$ cat config.mk
export PLATFORM = asap7
export DESIGN_NAME = display_scan_ctrl
export DESIGN_NICKNAME = d
export VERILOG_FILES = /design/src/rtl/display_scan_ctrl.sv
export SDC_FILE = /design/constraint.sdc
export NUM_CORES = 1
export LEC_CHECK = 0
export ABC_AREA = 1
export BUFFER_PORTS_ARGS = -buffer_cell BUFx2_ASAP7_75t_R
export CAP_MARGIN = 20
export CORE_ASPECT_RATIO = 0.9
export CORE_MARGIN = 1.2
export CORE_UTILIZATION = 65
export CORNER = BC
export DETAILED_ROUTE_END_ITERATION = 10
export GPL_TIMING_DRIVEN = 0
export PLACE_DENSITY = 0.86
export SLEW_MARGIN = 40
export SYNTH_ARGS = -nofsm -noshare
export SYNTH_HDL_FRONTEND = slang
export SYNTH_SLANG_ARGS = --single-unit
$ cat constraint.sdc
# times in ps, capacitances in fF
create_clock -name clk -period 425 [get_ports clk]
set_input_delay 21.25 -clock clk [delete_from_list [all_inputs] [get_ports clk]]
set_output_delay 21.25 -clock clk [all_outputs]
set_load 1 [all_outputs]
$ cat src/rtl/display_scan_ctrl.sv
`default_nettype none
//------------------------------------------------------------------------------
// Module      : display_scan_ctrl
// Description : Four-digit multiplexed 7-segment scan controller. A prescaler
//               paces the digit slots, the first cycle of every slot is blanked
//               to avoid ghosting, and new values are double-buffered so they
//               only reach the display at a frame boundary.
// Options     : LEADING_ZERO_BLANK_EN - blank leading zero digits (digit 0
//               is always shown).
// Revision    : 1.0 - initial release
//------------------------------------------------------------------------------
module display_scan_ctrl #(
  parameter int PRESCALE = 1000
) (
  input  logic        clk,
  input  logic        rst,
  input  logic [15:0] data,
  input  logic        load,
  output logic        ready,
  output logic [3:0]  an,
  output logic [6:0]  seg,
  output logic        frame_start
);

  localparam logic [15:0] CNT_MAX = 16'(PRESCALE - 1);

  logic [15:0] cnt, cnt_nxt;
  logic [1:0]  idx, idx_nxt;
  logic [15:0] shown, shown_nxt;
  logic [15:0] pending, pending_nxt;
  logic        pend, pend_nxt;
  logic        ready_nxt;
  logic        tick, boundary, accept;
  logic [3:0]  an_nxt;
  logic [6:0]  seg_nxt;
  logic [3:0]  digit;
  logic        lead_zero;

  // Hex digit to segments a..g (seg[6] = a).
  function automatic logic [6:0] hex7(input logic [3:0] d);
    case (d)
      4'h0: hex7 = 7'b1111110;
      4'h1: hex7 = 7'b0110000;
      4'h2: hex7 = 7'b1101101;
      4'h3: hex7 = 7'b1111001;
      4'h4: hex7 = 7'b0110011;
      4'h5: hex7 = 7'b1011011;
      4'h6: hex7 = 7'b1011111;
      4'h7: hex7 = 7'b1110000;
      4'h8: hex7 = 7'b1111111;
      4'h9: hex7 = 7'b1111011;
      4'hA: hex7 = 7'b1110111;
      4'hB: hex7 = 7'b0011111;
      4'hC: hex7 = 7'b1001110;
      4'hD: hex7 = 7'b0111101;
      4'hE: hex7 = 7'b1001111;
      default: hex7 = 7'b1000111;
    endcase
  endfunction

  // Scan timing and the pending/shown double buffer.
  always_comb begin
    tick        = (cnt == CNT_MAX);
    boundary    = tick && (idx == 2'd3);
    accept      = load && ready;
    cnt_nxt     = tick ? 16'd0 : cnt + 16'd1;
    idx_nxt     = tick ? idx + 2'd1 : idx;
    shown_nxt   = shown;
    pending_nxt = pending;
    pend_nxt    = pend;
    ready_nxt   = ready;
    if (boundary) begin
      // ready=1 implies nothing is pending, so a load landing on the
      // boundary can bypass the pending register entirely.
      if (accept) begin
        shown_nxt = data;
      end else if (pend) begin
        shown_nxt = pending;
        pend_nxt  = 1'b0;
        ready_nxt = 1'b1;
      end
    end else if (accept) begin
      pending_nxt = data;
      pend_nxt    = 1'b1;
      ready_nxt   = 1'b0;
    end
  end

  // Next-cycle display outputs, derived from the post-edge state.
  always_comb begin
    an_nxt  = 4'b0000;
    seg_nxt = 7'b0000000;
    case (idx_nxt)
      2'd0:    digit = shown_nxt[3:0];
      2'd1:    digit = shown_nxt[7:4];
      2'd2:    digit = shown_nxt[11:8];
      default: digit = shown_nxt[15:12];
    endcase
`ifdef LEADING_ZERO_BLANK_EN
    case (idx_nxt)
      2'd0:    lead_zero = 1'b0;
      2'd1:    lead_zero = (shown_nxt[15:4] == 12'd0);
      2'd2:    lead_zero = (shown_nxt[15:8] == 8'd0);
      default: lead_zero = (shown_nxt[15:12] == 4'd0);
    endcase
`else
    lead_zero = 1'b0;
`endif
    // The first cycle of each slot stays dark so the previous digit's
    // segments never bleed into the next anode.
    if (cnt_nxt != 16'd0) begin
      an_nxt = 4'b0001 << idx_nxt;
      if (!lead_zero) begin
        seg_nxt = hex7(digit);
      end
    end
  end

  // State and registered outputs.
  always_ff @(posedge clk or posedge rst) begin
    if (rst) begin
      cnt         <= 16'd0;
      idx         <= 2'd0;
      shown       <= 16'd0;
      pending     <= 16'd0;
      pend        <= 1'b0;
      ready       <= 1'b1;
      an          <= 4'b0000;
      seg         <= 7'b0000000;
      frame_start <= 1'b0;
    end else begin
      cnt         <= cnt_nxt;
      idx         <= idx_nxt;
      shown       <= shown_nxt;
      pending     <= pending_nxt;
      pend        <= pend_nxt;
      ready       <= ready_nxt;
      an          <= an_nxt;
      seg         <= seg_nxt;
      frame_start <= boundary;
    end
  end

endmodule
`default_nettype wire

$ cat asap7_excerpts/config.mk
# Excerpt of asap7/config.mk
# The design's config.mk overrides what is set with ?=.
export DONT_USE_CELLS          = *x1p*_ASAP7* *xp*_ASAP7*
export DONT_USE_CELLS          += SDF* ICG*
export IO_PLACER_H             ?= M4
export IO_PLACER_V             ?= M5
export PLACE_DENSITY ?= 0.60
export MIN_ROUTING_LAYER       ?= M2
export MIN_CLK_ROUTING_LAYER   ?= M4
export MAX_ROUTING_LAYER       ?= M7
$ cat asap7_excerpts/tech.lef
# Excerpt of asap7/lef/asap7_tech_1x_201209.lef
LAYER M2
  TYPE ROUTING ;
  DIRECTION HORIZONTAL ;
  WIDTH 0.018 ;
  PITCH 0.045 0.036 ;
END M2
LAYER M3
  TYPE ROUTING ;
  DIRECTION VERTICAL ;
  PITCH 0.036 ;
  WIDTH 0.018 ;
END M3
LAYER M4
  TYPE ROUTING ;
  DIRECTION HORIZONTAL ;
  PITCH 0.048 ;
  WIDTH 0.024 ;
END M4
LAYER M5
  TYPE ROUTING ;
  DIRECTION VERTICAL ;
  PITCH 0.048 ;
  WIDTH 0.024 ;
END M5
LAYER M6
  TYPE ROUTING ;
  DIRECTION HORIZONTAL ;
  PITCH 0.064 ;
  WIDTH 0.032 ;
END M6
LAYER M7
  TYPE ROUTING ;
  DIRECTION VERTICAL ;
  PITCH 0.064 ;
  WIDTH 0.032 ;
  TYPE ROUTING ;
  DIRECTION VERTICAL ;
END M7
# Excerpt of asap7/lef/asap7sc7p5t_28_R_1x_220121a.lef
SITE asap7sc7p5t
  CLASS CORE ;
  SIZE 0.054 BY 0.270 ;
END asap7sc7p5t
$ cat asap7_excerpts/setRC.tcl
# Excerpt of asap7/setRC.tcl
# Resistance in kohm and capacitance in fF, per um of wire. Final timing uses extracted values instead.
set_layer_rc -layer M2 -resistance 4.62311E-02 -capacitance 1.84542E-01
set_layer_rc -layer M3 -resistance 3.63251E-02 -capacitance 1.53955E-01
set_layer_rc -layer M4 -resistance 2.03083E-02 -capacitance 1.89434E-01
set_layer_rc -layer M5 -resistance 1.93005E-02 -capacitance 1.71593E-01
set_layer_rc -layer M6 -resistance 1.18619E-02 -capacitance 1.76146E-01
set_layer_rc -layer M7 -resistance 1.25311E-02 -capacitance 1.47030E-01
set_wire_rc -signal -resistance 3.23151E-02 -capacitance 1.73323E-01
set_wire_rc -clock -resistance 5.13971E-02 -capacitance 1.44549E-01
$ cat asap7_excerpts/cells.lib
/* Parts of the Liberty data used for synthesis and timing (excerpt, values as in the source). It
   holds, for a selection of cell families, the type with the most total area after synthesis of the
   first run. Some cells of the worst setup path after synthesis of the first run are included.
   Delay tables are given for some arcs of that path. Units and nominal conditions, the same in each
   file, are given once. Other cells, attributes and tables are omitted. */
/* asap7/lib/NLDM/asap7sc7p5t_INVBUF_RVT_FF_nldm_220122.lib.gz */
library (asap7sc7p5t_INVBUF_RVT_FF_nldm_211120) {
  delay_model : table_lookup;
  capacitive_load_unit (1,ff);
  leakage_power_unit : "1pW";
  time_unit : "1ps";
  voltage_unit : "1V";
  nom_temperature : 0;
  nom_voltage : 0.77;
  operating_conditions (PVT_0P77V_0C) {
    process : 1;
    temperature : 0;
    voltage : 0.77;
  }
  lu_table_template (delay_template_7x7_x1) {
    variable_1 : input_net_transition;
    variable_2 : total_output_net_capacitance;
  }
  cell (BUFx6f_ASAP7_75t_R) {
    area : 0.1458;
    pin (Y) {
      direction : output;
      function : "A";
      max_capacitance : 184.32;
      timing () {
        related_pin : "A";
        timing_sense : positive_unate;
        timing_type : combinational;
        cell_rise (delay_template_7x7_x1) {
          index_1 ("5, 10, 20, 40, 80, 160, 320");
          index_2 ("2.88, 5.76, 11.52, 23.04, 46.08, 92.16, 184.32");
          values ( \
            "11.1796, 12.8783, 15.8158, 21.211, 31.6714, 52.4367, 93.878", \
            "12.7552, 14.4453, 17.3573, 22.7503, 33.1754, 54.0266, 95.4381", \
            "15.2904, 17.0001, 19.9247, 25.3504, 35.7968, 56.5456, 97.9057", \
            "18.7636, 20.5212, 23.5191, 28.9429, 39.4394, 60.216, 101.649", \
            "23.2679, 25.1298, 28.2278, 33.6601, 44.03, 64.9119, 106.453", \
            "28.7549, 30.8306, 34.1025, 39.6278, 50.11, 70.8639, 112.367", \
            "34.8474, 37.2272, 40.9109, 46.8083, 57.3144, 77.7961, 119.399" \
          );
        }
      }
    }
    pin (A) {
      direction : input;
      capacitance : 1.33316;
    }
  }
}
/* asap7/lib/NLDM/asap7sc7p5t_OA_RVT_FF_nldm_211120.lib.gz */
library (asap7sc7p5t_OA_RVT_FF_nldm_211120) {
  lu_table_template (delay_template_7x7_x1) {
    variable_1 : input_net_transition;
    variable_2 : total_output_net_capacitance;
  }
  cell (OAI21x1_ASAP7_75t_R) {
    area : 0.11664;
    pin (Y) {
      direction : output;
      function : "(!A1 * !A2) + (!B)";
      max_capacitance : 46.08;
      timing () {
        related_pin : "A2";
        timing_sense : negative_unate;
        timing_type : combinational;
        cell_fall (delay_template_7x7_x1) {
          index_1 ("5, 10, 20, 40, 80, 160, 320");
          index_2 ("0.72, 1.44, 2.88, 5.76, 11.52, 23.04, 46.08");
          values ( \
            "6.1407, 7.62529, 10.5357, 16.291, 27.7669, 50.6991, 96.5487", \
            "7.03989, 8.62288, 11.5487, 17.3292, 28.7951, 51.7664, 97.5718", \
            "8.36556, 10.1542, 13.3661, 19.3591, 30.8321, 53.7934, 99.5353", \
            "10.1684, 12.3779, 16.1787, 22.8269, 34.9538, 57.8568, 103.512", \
            "12.2802, 15.118, 19.957, 28.0669, 41.8763, 65.9036, 111.606", \
            "14.4928, 18.3007, 24.6923, 35.2034, 52.0272, 79.6169, 127.832", \
            "16.2646, 21.3055, 29.7408, 43.5864, 65.4117, 99.0525, 155.253" \
          );
        }
      }
    }
    pin (A1) {
      direction : input;
      capacitance : 1.23921;
    }
    pin (A2) {
      direction : input;
      capacitance : 1.07892;
    }
    pin (B) {
      direction : input;
      capacitance : 1.37889;
    }
  }
}
/* asap7/lib/NLDM/asap7sc7p5t_SIMPLE_RVT_FF_nldm_211120.lib.gz */
library (asap7sc7p5t_SIMPLE_RVT_FF_nldm_250407) {
  cell (NAND2x1_ASAP7_75t_R) {
    area : 0.08748;
    cell_leakage_power : 73.0228;
    leakage_power () {
      value : 73.0228;
    }
    pin (Y) {
      direction : output;
      function : "(!A) + (!B)";
      max_capacitance : 46.08;
    }
    pin (A) {
      direction : input;
      capacitance : 1.07898;
    }
    pin (B) {
      direction : input;
      capacitance : 1.08055;
    }
  }
  cell (NOR2x1_ASAP7_75t_R) {
    area : 0.08748;
    cell_leakage_power : 45.8729;
    leakage_power () {
      value : 45.8729;
    }
    pin (Y) {
      direction : output;
      function : "(!A * !B)";
      max_capacitance : 46.08;
    }
    pin (A) {
      direction : input;
      capacitance : 1.08944;
    }
    pin (B) {
      direction : input;
      capacitance : 1.10419;
    }
  }
}
/* asap7/lib/NLDM/asap7sc7p5t_SEQ_RVT_FF_nldm_220123.lib */
library (asap7sc7p5t_SEQ_RVT_FF_nldm_220123) {
  cell (DFFASRHQNx1_ASAP7_75t_R) {
    area : 0.37908;
    leakage_power () {
      value : 190.671;
    }
    pin (QN) {
      direction : output;
      function : "IQN";
      max_capacitance : 46.08;
    }
    pin (CLK) {
      direction : input;
      capacitance : 0.503152;
    }
    pin (D) {
      direction : input;
      capacitance : 0.623429;
    }
    pin (RESETN) {
      direction : input;
      capacitance : 0.802909;
    }
    pin (SETN) {
      direction : input;
      capacitance : 1.16446;
    }
    ff (IQN,IQNN) {
      clear : "!SETN";
      clocked_on : "CLK";
      next_state : "!D";
      preset : "!RESETN";
    }
  }
}
* The excerpt's cells in the synthesized netlist of the first run
** Instances and area
- DFFASRHQNx1 :: number 64, area of all instances 24.261 um^2
- NAND2x1 :: number 75, area of all instances 6.561 um^2
- NOR2x1 :: number 74, area of all instances 6.474 um^2
- OAI21x1 :: number 37, area of all instances 4.316 um^2
- BUFx6f :: number 2, area of all instances 0.292 um^2
- types not in the excerpt (19) :: number 252, area of all instances 22.745 um^2
- total :: number 504, area of all instances 64.648 um^2

* Slew, load and delay along the worst setup path after synthesis of the first run
No wires, ideal clock.
** Start of the path
- Path type :: register to register
- Clock arrival at the launching flip-flop :: 0.0 ps
** Arcs
- DFFASRHQNx1 :: timing arc CLK to QN, transitions rise to fall, slew at the input 0.0 ps, fanout 5, output load 5.76 fF, cell delay 54.8 ps
- NAND2x2 :: timing arc A to Y, transitions fall to rise, slew at the input 40.5 ps, fanout 1, output load 2.04 fF, cell delay 17.8 ps
- NOR2x2 :: timing arc A to Y, transitions rise to fall, slew at the input 18.9 ps, fanout 3, output load 3.17 fF, cell delay 13.1 ps
- NAND2x1 :: timing arc A to Y, transitions fall to rise, slew at the input 14.8 ps, fanout 1, output load 2.23 fF, cell delay 15.2 ps
- NOR2x2 :: timing arc B to Y, transitions rise to fall, slew at the input 19.6 ps, fanout 9, output load 11.61 fF, cell delay 22.7 ps
- NAND2x2 :: timing arc B to Y, transitions fall to rise, slew at the input 34.4 ps, fanout 6, output load 6.50 fF, cell delay 22.5 ps
- BUFx6f :: timing arc A to Y, transitions rise to rise, slew at the input 27.8 ps, fanout 10, output load 10.93 fF, cell delay 21.0 ps
- AND2x2 :: timing arc A to Y, transitions rise to rise, slew at the input 14.8 ps, fanout 1, output load 1.08 fF, cell delay 15.8 ps
- OAI21x1 :: timing arc A2 to Y, transitions rise to fall, slew at the input 7.5 ps, fanout 1, output load 1.05 fF, cell delay 7.3 ps
- NAND2x1 :: timing arc A to Y, transitions fall to rise, slew at the input 16.7 ps, fanout 1, output load 2.23 fF, cell delay 15.8 ps
- NOR2x2 :: timing arc B to Y, transitions rise to fall, slew at the input 20.0 ps, fanout 7, output load 9.81 fF, cell delay 20.6 ps
- INVx4 :: timing arc A to Y, transitions fall to rise, slew at the input 30.0 ps, fanout 7, output load 7.69 fF, cell delay 15.0 ps
- OA21x2 :: timing arc B to Y, transitions rise to rise, slew at the input 18.7 ps, fanout 1, output load 0.61 fF, cell delay 17.2 ps
- OA21x2 :: timing arc A1 to Y, transitions rise to rise, slew at the input 6.7 ps, fanout 1, output load 0.62 fF, cell delay 14.8 ps
** At the end point
- Arrival time :: 273.7 ps
- Required time :: 410.3 ps
- Slack :: 136.6 ps

==> out/results.tsv, run 1 <==
stage	metric	value	unit
status	outcome	complete, no violations	
timing	finalSetupViolCount	0	
place	gp_congestion	0.5689	
global_route	grt_pass1_wl	1.956	mm
power	p_seq_frac	0.490	
synth	ys_ff_latch	64	
floorplan	fp-row-count	34	
timing	fin_worst_skew	4.444	ps
final_layout	syn2layout_area_growth	16.69	%
timing	finalCritPeriodShare	0.7509	
synth	syn_avg_cell_area	0.1283	µm²
clock_tree	cts_buffers	9	
timing	max_freq	3.134	GHz
synth	synth_cell_type_count	24	
timing	hold_viol	0	
power	internal_power	0.2396	mW
synth	netlist_instances	504	
route	drc	0	
clock_tree	clk_pin_slew	22	ps
setup_path	critPathLaunchType	flip-flop	
clock_tree	cts_tree	done	
synth	yosysWarnings	1	
place	portBuffers	31	
synth	ys_async_sr_fraction	1.000	
final_layout	fillCellCount	496	
setup_path	worst-setup-path-type	flip-flop to flip-flop	
hold_path	hold_path.class	input pin to asynchronous set/reset pin	
power	p_switching	0.08837	mW
setup_path	cp-end-kind	flip-flop	
place	dp_hpwl	926.5	µm
power	max-vdd-ir-drop	2039	µV
final_layout	fin_nets	656	
global_route	grt_max_degree	27	
job	max-cap-violations	0	
setup_path	worstPathArrival	349	ps
floorplan	die_area	153.1	µm²
power	power_frac_clock	0.440	
setup_path	crit_required	455	ps
synth	syn-cell-area	64.65	µm²
route	antenna_left	0	
global_route	grt_pass1_vias	4208	
global_route	grtUsageTotal	0.09797	
global_route	grt_overflow	0	
timing	setup_tns	0	ps
floorplan	start_util	0.6757	
timing	post-route-min-period	319.1	ps
synth	seq_area_frac_synth	0.3753	
clock_tree	cts_resized	0	
floorplan	core_area	95.67	µm²
floorplan	io_pins	32	
final_layout	drive_gt1_frac	0.2645	
timing	relSlewSlack	0.7256	
power	power_density	4348	nW/µm²
clock_tree	clk_latency	45	ps
clock_tree	postCtsHoldBufs	17	
floorplan	die_h	11.86	µm
place	place_inst	668	
route	wl_per_cell	1.686	µm
timing	worst_pin_slew	87.79	ps
final_layout	fin_cells	707	
clock_tree	cts_root_buf	BUFx2	
final_layout	diodes	0	
power	p_leak	45.05	nW
setup_path	worstPathMaxFanout	10	
timing	slew_violations	0	
route	viasPerCell	6.440	
power	power_frac_comb	0.071	
power	power_switching_share	0.2695	
floorplan	fp.dieW	12.91	µm
clock_tree	clkSinkCount	64	
clock_tree	postCtsSetupRepairBufs	0	
route	num_vias	4553	
timing	rsz0062_at_grt	false	
synth	synth_ff_type	DFFASRHQNx1	
clock_tree	ctsHtreeMaxLevel	3	
route	wl	1.192	mm
route	drtIter0Drc	69	
route	drt_first_pass_iters	4	
clock_tree	cts_buffer_depth	2	
cells in the mapped netlist (all sizes together), types with 8 or more instances:
library cell / instances / area share
NAND2: 86 / 0.13
NOR2: 82 / 0.12
INV: 75 / 0.054
DFFASRHQN: 64 / 0.38
OAI21: 37 / 0.067
AOI21: 36 / 0.065
AO21: 26 / 0.035
OA21: 23 / 0.036
AND3: 19 / 0.026
AND2: 17 / 0.023
BUF: 15 / 0.019
XOR2: 9 / 0.022
NAND3: 8 / 0.020
placed cells by master, fill, tap and decap left out:
cell and n:
BUFx2 78, NAND2x1 75, NOR2x1 74, DFFASRHQNx1 64
TIEHIx1 64, INVx1 63, OAI21x1 37, AOI21x1 36
AO21x1 26, OA21x2 23, AND3x1 19, AND2x2 17
NAND2x2 11, INVx2 10, XOR2x2 9, NAND3x1 8
NOR2x2 8, BUFx8 4, NOR3x1 3, BUFx6f 2
OR2x2 2, INVx3 1, BUFx3 1, AO22x1 1
INVx4 1, BUFx10 1, BUFx16f 1
worst max-delay path, stage by stage, from the launching register on:
cell and delay [ps]:
DFFASRHQNx1 62, NAND2x2 19, NOR2x2 14, NAND2x1 16
NOR2x2 23, NAND2x2 26, BUFx6f 23, AND2x2 18
OAI21x1 9, NAND2x1 15, NOR2x2 21, INVx4 17
OA21x2 18, OA21x2 15
cell families (layout without fill, tap and decap cells):
kind of cell	count (synthesis)	in the layout	share of synthesized area
and+or+nand+nor	217	217	0.3232
AOI/OAI and AO/OA	123	123	0.2052
buffers and inverters	90	162	0.07330
DFF	64	64	0.3753
xor gates and xnor gates	9	9	0.02233
other	1	64	0.0006766
state kept, by name, indices dropped and copies added, names as in the netlist:
name         count
frame_start      1
shown           16
an               4
seg              7
cnt             16
ready            1
pending         16
pend             1
idx              2
cell type report:
| class | instances | area (µm²) | share of cell area |
|---|---|---|---|
| plain buffers | 15 | 1.254 | 0.01662 |
| clock buffers | 13 | 1.356 | 0.01797 |
| inverters | 75 | 3.499 | 0.04639 |
| multi-input cells | 349 | 35.60 | 0.4720 |
| flip-flops and latches | 64 | 24.26 | 0.3216 |
| well taps | 68 | 1.983 | 0.02629 |
| tie cells | 64 | 2.799 | 0.03711 |
| repair buffers | 59 | 4.680 | 0.06204 |
worst paths after layout:
kind	startpoint	end	slack (ps)	cells past startpoint
setup / recovery	cnt[3]$_DFF_PP0_	seg[2]$_DFF_PP0_	106	13
hold / removal	rst	seg[0]$_DFF_PP0_	1	3
setup reg to reg	cnt[3]$_DFF_PP0_	seg[2]$_DFF_PP0_	106	13
hold reg to reg	cnt[0]$_DFF_PP0_	cnt[0]$_DFF_PP0_	41	0
max in group asynchronous	rst	ready$_DFFE_PP1P_	352	4
min in group clk	data[13]	pending[13]$_DFFE_PP0P_	2	3
per-layer routing:
layer / wire, µm / track usage / vias to the layer above
M1: - / - / 1777
M2: 450 / 0.2392 / 2475
M3: 604 / 0.1985 / 270
M4: 110 / 0.01752 / 29
M5: 26 / 0.02262 / 2
M6: 0 / 0 / 0
M7: 0 / 0 / -
per-stage QoR:
step           worst slack [ps]    util  hold WS [ps]  power [mW]  area, µm²
2_1_floorplan             136.6       -         26.13      0.1762      67.40
3_3_place_gp              115.0  0.7489         38.75      0.1823      71.65
3_5_place_dp              113.2  0.7545         38.82      0.1834      72.19
4_1_cts                   108.3  0.7816        0.7670      0.3270      74.78
5_1_grt                   96.38  0.7885       0.08095      0.3375      75.44
6_report                  105.9  0.7885         1.114      0.3280      75.44
power groups by stage:
stage / Sequential [mW] / Clock [mW] / Combinational [mW]
final: 0.161 / 0.144 / 0.0231
after global routing: 0.161 / 0.152 / 0.0246
after CTS: 0.161 / 0.146 / 0.0209
after detailed placement: 0.166 / 0 / 0.0175
after global placement: 0.167 / 0 / 0.0152
after floorplan: 0.167 / 0 / 0.00950
Power figures use the tool's default switching activity.
==> run 2, diff against run 1 <==
CORE_UTILIZATION = 61   (was 65)
PLACE_DENSITY = 0.82   (was 0.86)
clock period = 300 ps   (was 425 ps; I/O delays follow)
==> run 2 against run 1 <==
Net effect:
- power grew 52%
- non-clock buffer count grew 26
- combinational power is 52% higher
- fmax rose by 8.8%
- clock power is 64% higher
- global-route usage shrank 0.40 points
==> out/results.tsv, run 2 (synthesis results as in run 1) <==
stage	metric	value	unit	change
status	outcome	complete, no violations		unchanged
route	drc	0		unchanged
final_layout	drive_gt1_frac	0.3084		was 0.2645
timing	finalCritPeriodShare	0.9778		was 0.7509
floorplan	fp-row-count	35		was 34
timing	fin_worst_skew	4.077	ps	was 4.444 ps
setup_path	worst-setup-path-type	flip-flop to flip-flop		unchanged
timing	slew_violations	0		unchanged
timing	hold_viol	0		unchanged
final_layout	fillCellCount	532		was 496
final_layout	final_common_cell	BUFx2		unchanged
power	max-vdd-ir-drop	4415	µV	was 2039 µV
clock_tree	cts_buffers	9		unchanged
final_layout	fin_cells	738		was 707
route	wl_m2	457	µm	was 450 µm
setup_path	crit_required	332	ps	was 455 ps
route	num_vias	4587		was 4553
route	wl_m3	619	µm	was 604 µm
clock_tree	cts_tree	done		unchanged
place	dp_slack	-12.53	ps	was 113.2 ps
route	antenna_left	0		unchanged
place	dp_hpwl	930.4	µm	was 926.5 µm
route	wl	1.211	mm	was 1.192 mm
clock_tree	clk_latency	47	ps	was 45 ps
setup_path	cp-end-kind	flip-flop		unchanged
timing	finalSetupViolCount	0		unchanged
setup_path	crit_top_cell	NAND2x1		was NOR2x2
clock_tree	clk_pin_slew	19	ps	was 22 ps
floorplan	start_util	0.6334		was 0.6757
setup_path	critPathLaunchType	flip-flop		unchanged
power	p_leak	48.76	nW	was 45.05 nW
global_route	grt_pass1_vias	4396		was 4208
global_route	grt_overflow	0		unchanged
timing	relSlewSlack	0.7299		was 0.7256
final_layout	mostFrequentLayoutCells	BUFx2 (79), NAND2x1 (72), NOR2x1 (71)		was BUFx2 (78), NAND2x1 (75), NOR2x1 (74)
route	drtIter0Drc	69		unchanged
final_layout	fin_nets	682		was 656
route	viasPerCell	6.215		was 6.440
clock_tree	cts_root_buf	BUFx4		was BUFx2
hold_path	hold_path.class	input pin to asynchronous set/reset pin		unchanged
floorplan	die_area	161.2	µm²	was 153.1 µm²
final_layout	diodes	0		unchanged
setup_path	critPathSlowestCell	DFFASRHQNx1		unchanged
global_route	grtUsageTotal	0.09395		was 0.09797
clock_tree	cts_buffer_depth	2		unchanged
route	drt_first_pass_iters	4		unchanged
place	place_inst	670		was 668
timing	max_freq	3.409	GHz	was 3.134 GHz
setup_path	cp_cell_sequence	NAND2x1 > NOR2x2 > NAND2x1 > NOR2x1 > NAND2x1 > NAND2x1 > NAND2x1 > OAI21x1 > OAI21x1 > OAI21x1 > INVx2 > OAI21x1 > AOI21x1		was NAND2x2 > NOR2x2 > NAND2x1 > NOR2x2 > NAND2x2 > BUFx6f > AND2x2 > OAI21x1 > NAND2x1 > NOR2x2 > INVx4 > OA21x2 > OA21x2
timing	finalWorstSetupSlack	6.662	ps	was 105.9 ps
clock_tree	clkSinkCount	64		unchanged
floorplan	io_pins	32		unchanged
setup_path	worstPathArrival	325	ps	was 349 ps
final_layout	syn2layout_area_growth	21.27	%	was 16.69%
floorplan	fp.dieW	13.25	µm	was 12.91 µm
clock_tree	ctsHtreeMaxLevel	3		unchanged
route	wl_per_cell	1.641	µm	was 1.686 µm
floorplan	die_h	12.17	µm	was 11.86 µm
timing	post-route-min-period	293.3	ps	was 319.1 ps
setup_path	reg2reg_slack	7	ps	was 106 ps
final_layout	largest_registers	cnt (16), pending (16), shown (16)		unchanged
setup_path	worstPathMaxFanout	7		was 10
route	wl_m4	104	µm	was 110 µm
job	max-cap-violations	0		unchanged
timing	worst_pin_slew	86.43	ps	was 87.79 ps
floorplan	core_area	102.1	µm²	was 95.67 µm²
setup_path	max_stage_delay	50	ps	was 62 ps
global_route	grt_pass1_wl	2.018	mm	was 1.956 mm
global_route	grt_max_degree	27		unchanged
place	gp_congestion	0.5931		was 0.5689
power	power_density	6368	nW/µm²	was 4348 nW/µm²
place	portBuffers	31		unchanged
## run 2: worst max-delay path: cells and delay by family, from the launching register on
family                 cells  cell delay, ps
AO/OA/AOI/OAI              5              80
buffers and inverters      1              12
flip-flops                 1              50
AND/OR/NAND/NOR            7             130
## run 2: repair_timing
action,CTS,global route
resized for setup,3,5
setup endpoints to repair,7,11
hold endpoints to repair,39,0
pin swaps,0,6
hold buffers,34,0
setup buffers,8,10
## run 2: metal layers
metal | part of all wire | GRT usage | vias up
M5 | 0.024 | 0.02244 | 0
M3 | 0.51 | 0.1960 | 228
M4 | 0.086 | 0.01895 | 29
M2 | 0.38 | 0.2190 | 2498
M1 | - | - | 1832
M6 | 0 | 0 | 0
M7 | 0 | 0 | -
## run 2: cell type report
| class | instances | area, µm² | area share |
|---|---|---|---|
| Multi-Input combinational cell | 349 | 35.95 | 0.4586 |
| Sequential cell | 64 | 24.26 | 0.3095 |
| Timing Repair Buffer | 85 | 6.926 | 0.08834 |
| Inverter | 75 | 3.528 | 0.04501 |
| Tie cell | 64 | 2.799 | 0.03571 |
| Tap cell | 70 | 2.041 | 0.02604 |
| Clock buffer | 12 | 1.298 | 0.01655 |
| Buffer | 15 | 1.254 | 0.01599 |
| Clock inverter | 4 | 0.3353 | 0.004277 |
## run 2: stage by stage
stage,TNS (ps),instance area (µm²),utilization,power (mW),hold WS [ps]
after global routing,-7.034,78.40,0.7681,0.5110,4.595
after global placement,-29.66,71.70,0.7026,0.2583,32.46
after floorplan,0,67.40,-,0.2496,19.88
after CTS,0,77.22,0.7566,0.5005,4.408
after detailed placement,-58.15,72.27,0.7081,0.2600,32.18
final,0,78.40,0.7681,0.4992,2.937
## run 2: power breakdown
part,internal [mW],switching [mW],total (mW),leakage [nW]
sequential,0.228,0,0.228,7.46
combinational,0.0145,0.0207,0.0352,40.1
clock,0.110,0.125,0.236,1.24
## run 2: worst paths after layout
kind	from	endpoint	cells past startpoint
max in group asynchronous	rst	shown[8]$_DFF_PP0_	5
min in group clk	data[11]	shown[11]$_DFF_PP0_	5
worst min-delay path	rst	seg[0]$_DFF_PP0_	4
worst min register to register	cnt[0]$_DFF_PP0_	cnt[0]$_DFF_PP0_	0
worst max-delay path	cnt[13]$_DFF_PP0_	seg[1]$_DFF_PP0_	13
worst max register to register	cnt[13]$_DFF_PP0_	seg[1]$_DFF_PP0_	13
==> run 3, diff against run 2 <==
==> constraint.sdc (replaced) <==
# times in ps, capacitances in fF
create_clock -name clk -period 300 [get_ports clk]
set_input_delay 60 -clock clk [delete_from_list [all_inputs] [get_ports clk]]
set_output_delay 60 -clock clk [all_outputs]
set_load 1 [all_outputs]
==> run 3 against run 2 <==
Net effect:
- register-to-register slack is essentially flat
- final area shrank 3.2%
- utilization fell by 2.4 points
- clock skew hardly changed
- sequential power about the same
- combinational power is 28% lower
- clock power about the same
- largest cell class unchanged
==> out/results.tsv, run 3 (synthesis results as in run 1) <==
stage	metric	value	unit	change
timing	post-route-min-period	293.5	ps	was 293.3 ps
timing	max_freq	3.407	GHz	was 3.409 GHz
setup_path	max_stage_delay	50	ps	about the same
timing	hold_viol	0		unchanged
setup_path	cp-end-kind	flip-flop		unchanged
route	antenna_left	0		unchanged
timing	finalWorstSetupSlack	6.498	ps	was 6.662 ps
route	wl_m2	447	µm	was 457 µm
global_route	grt_pass1_vias	4239		was 4396
place	portBuffers	31		unchanged
clock_tree	clkSinkCount	64		unchanged
setup_path	reg2reg_slack	6	ps	was 7 ps
power	power_switching_share	0.2930		was 0.2925
route	drt_first_pass_iters	4		unchanged
place	gp_congestion	0.5931		unchanged
setup_path	worst-setup-path-type	flip-flop to flip-flop		unchanged
floorplan	io_pins	32		unchanged
global_route	grt_busiest_layer	M2		unchanged
floorplan	start_util	0.6334		unchanged
floorplan	core_area	102.1	µm²	unchanged
global_route	use_m2	0.2131		was 0.2190
power	power.total	0.4892	mW	was 0.4992 mW
global_route	grt.m4_usage	0.02114		was 0.01895
power	p_seq_frac	0.467		was 0.457
final_layout	final_common_cell	NAND2x1		was BUFx2
global_route	gr-usage-m3	0.1866		was 0.1960
power	power_frac_clock	0.482		was 0.472
timing	finalSetupViolCount	0		unchanged
global_route	grt_overflow	0		unchanged
final_layout	fin_nets	648		was 682
setup_path	crit_top_cell	NAND2x1		unchanged
clock_tree	cts_root_buf	BUFx4		unchanged
floorplan	fp-row-count	35		unchanged
setup_path	crit_required	332	ps	about the same
setup_path	critPathSlowestCell	DFFASRHQNx1		unchanged
power	internal_power	0.3458	mW	was 0.3531 mW
floorplan	die_area	161.2	µm²	unchanged
clock_tree	cts_buffer_depth	2		unchanged
final_layout	utilization	0.7439		was 0.7681
setup_path	critPathLaunchType	flip-flop		unchanged
power	max-vdd-ir-drop	4402	µV	was 4415 µV
place	place_area	72.27	µm²	unchanged
route	drc	0		unchanged
setup_path	worst-path-buf-inv	1		unchanged
global_route	grtUsageTotal	0.09090		was 0.09395
power	p_leak	47.28	nW	was 48.76 nW
route	viasPerCell	6.294		was 6.215
setup_path	path_delay_family	simple AND/OR/NAND/NOR gates		unchanged
final_layout	syn2layout_area_growth	17.43	%	was 21.27%
setup_path	cp_cell_sequence	NAND2x1 > NOR2x2 > NAND2x1 > NOR2x1 > NAND2x1 > NAND2x1 > NAND2x1 > OAI21x1 > OAI21x1 > OAI21x1 > INVx2 > OAI21x1 > AOI21x1		unchanged
timing	slew_violations	0		unchanged
clock_tree	cts_buffers	9		unchanged
global_route	grt_max_degree	27		unchanged
place	dp_hpwl	930.4	µm	unchanged
setup_path	worstPathMaxFanout	7		unchanged
power	power_frac_comb	0.052		was 0.070
global_route	grt_pass1_wl	1.947	mm	was 2.018 mm
timing	relSlewSlack	0.7296		was 0.7299
final_layout	mostFrequentLayoutCells	NAND2x1 (72), NOR2x1 (71), DFFASRHQNx1 (64), TIEHIx1 (64), INVx1 (61)		was BUFx2 (79), NAND2x1 (72), NOR2x1 (71)
power	power_density	6444	nW/µm²	was 6368 nW/µm²
hold_path	hold_path.class	input pin to asynchronous set/reset pin		unchanged
final_layout	diodes	0		unchanged
final_layout	largest_registers	cnt (16), pending (16), shown (16)		unchanged
floorplan	die_h	12.17	µm	unchanged
power	p_switching	0.1434	mW	was 0.1460 mW
route	num_vias	4431		was 4587
clock_tree	postCtsHoldBufs	0		was 34
route	wl_per_cell	1.665	µm	was 1.641 µm
timing	worst_pin_slew	86.51	ps	was 86.43 ps
clock_tree	ctsHtreeMaxLevel	3		unchanged
floorplan	fp.dieW	13.25	µm	unchanged
final_layout	fillCellCount	553		was 532
status	outcome	complete, no violations		unchanged
timing	fin_worst_skew	4.029	ps	was 4.077 ps
clock_tree	cts_tree	done		unchanged
route	wl_m3	594	µm	was 619 µm
place	dp_slack	-12.53	ps	unchanged
job	max-cap-violations	0		unchanged
setup_path	worstPathArrival	325	ps	about the same
final_layout	fin_area	75.92	µm²	was 78.40 µm²
timing	finalCritPeriodShare	0.9783		was 0.9778
route	wl_m4	103	µm	was 104 µm
clock_tree	clk_pin_slew	19	ps	about the same
route	wl	1.172	mm	was 1.211 mm
route	drtIter0Drc	62		was 69
clock_tree	clk_latency	47	ps	about the same
final_layout	drive_gt1_frac	0.2713		was 0.3084
[run 3: layout make-up]
class	count	area (µm²)	area share
Inverter	75	3.528	0.04648
Tie cell	64	2.799	0.03687
Tap cell	70	2.041	0.02689
Sequential cell	64	24.26	0.3196
Multi-Input combinational cell	349	35.95	0.4736
Clock inverter	4	0.3353	0.004417
Clock buffer	12	1.298	0.01709
Timing Repair Buffer	51	4.447	0.05857
Buffer	15	1.254	0.01652
[run 3: final timing paths]
check	endpoint	startpoint	depth (start not counted)
worst max register to register	seg[1]$_DFF_PP0_	cnt[13]$_DFF_PP0_	13
min in group clk	pending[13]$_DFFE_PP0P_	data[13]	2
worst max-delay path	seg[1]$_DFF_PP0_	cnt[13]$_DFF_PP0_	13
max in group asynchronous	cnt[1]$_DFF_PP0_	rst	3
worst min-delay path	seg[0]$_DFF_PP0_	rst	2
worst min register to register	cnt[0]$_DFF_PP0_	cnt[0]$_DFF_PP0_	0
[run 3: timing repair]
| item | in CTS | in global routing |
|---|---|---|
| hold endpoints to repair | 0 | 0 |
| setup buffers | 8 | 10 |
| endpoints found under the setup margin | 7 | 11 |
| gates resized for setup | 3 | 5 |
| pin swaps | 0 | 6 |
[run 3: power groups by stage]
stage / registers [mW] / clock network (mW) / logic [mW]
floorplan: 0.236 / 0 / 0.0134
global placement: 0.237 / 0 / 0.0216
detailed placement: 0.235 / 0 / 0.0250
CTS: 0.228 / 0.238 / 0.0250
global route: 0.228 / 0.246 / 0.0272
finish: 0.228 / 0.236 / 0.0253
[run 3: per-stage QoR]
step / instances / setup TNS (ps) / hold WS [ps]
after floorplan: 567 / 0 / 41.08
after global placement: 668 / -29.66 / 42.87
after detailed placement: 670 / -58.15 / 44.28
after CTS: 694 / 0 / 26.49
after global routing: 704 / -6.828 / 24.57
final: 704 / 0 / 24.17
[run 3: routing by layer]
metal,share of wire,vias up
M4,0.088,29
M1,-,1764
M3,0.51,227
M2,0.38,2411
M6,0,0
M7,0,-
M5,0.022,0
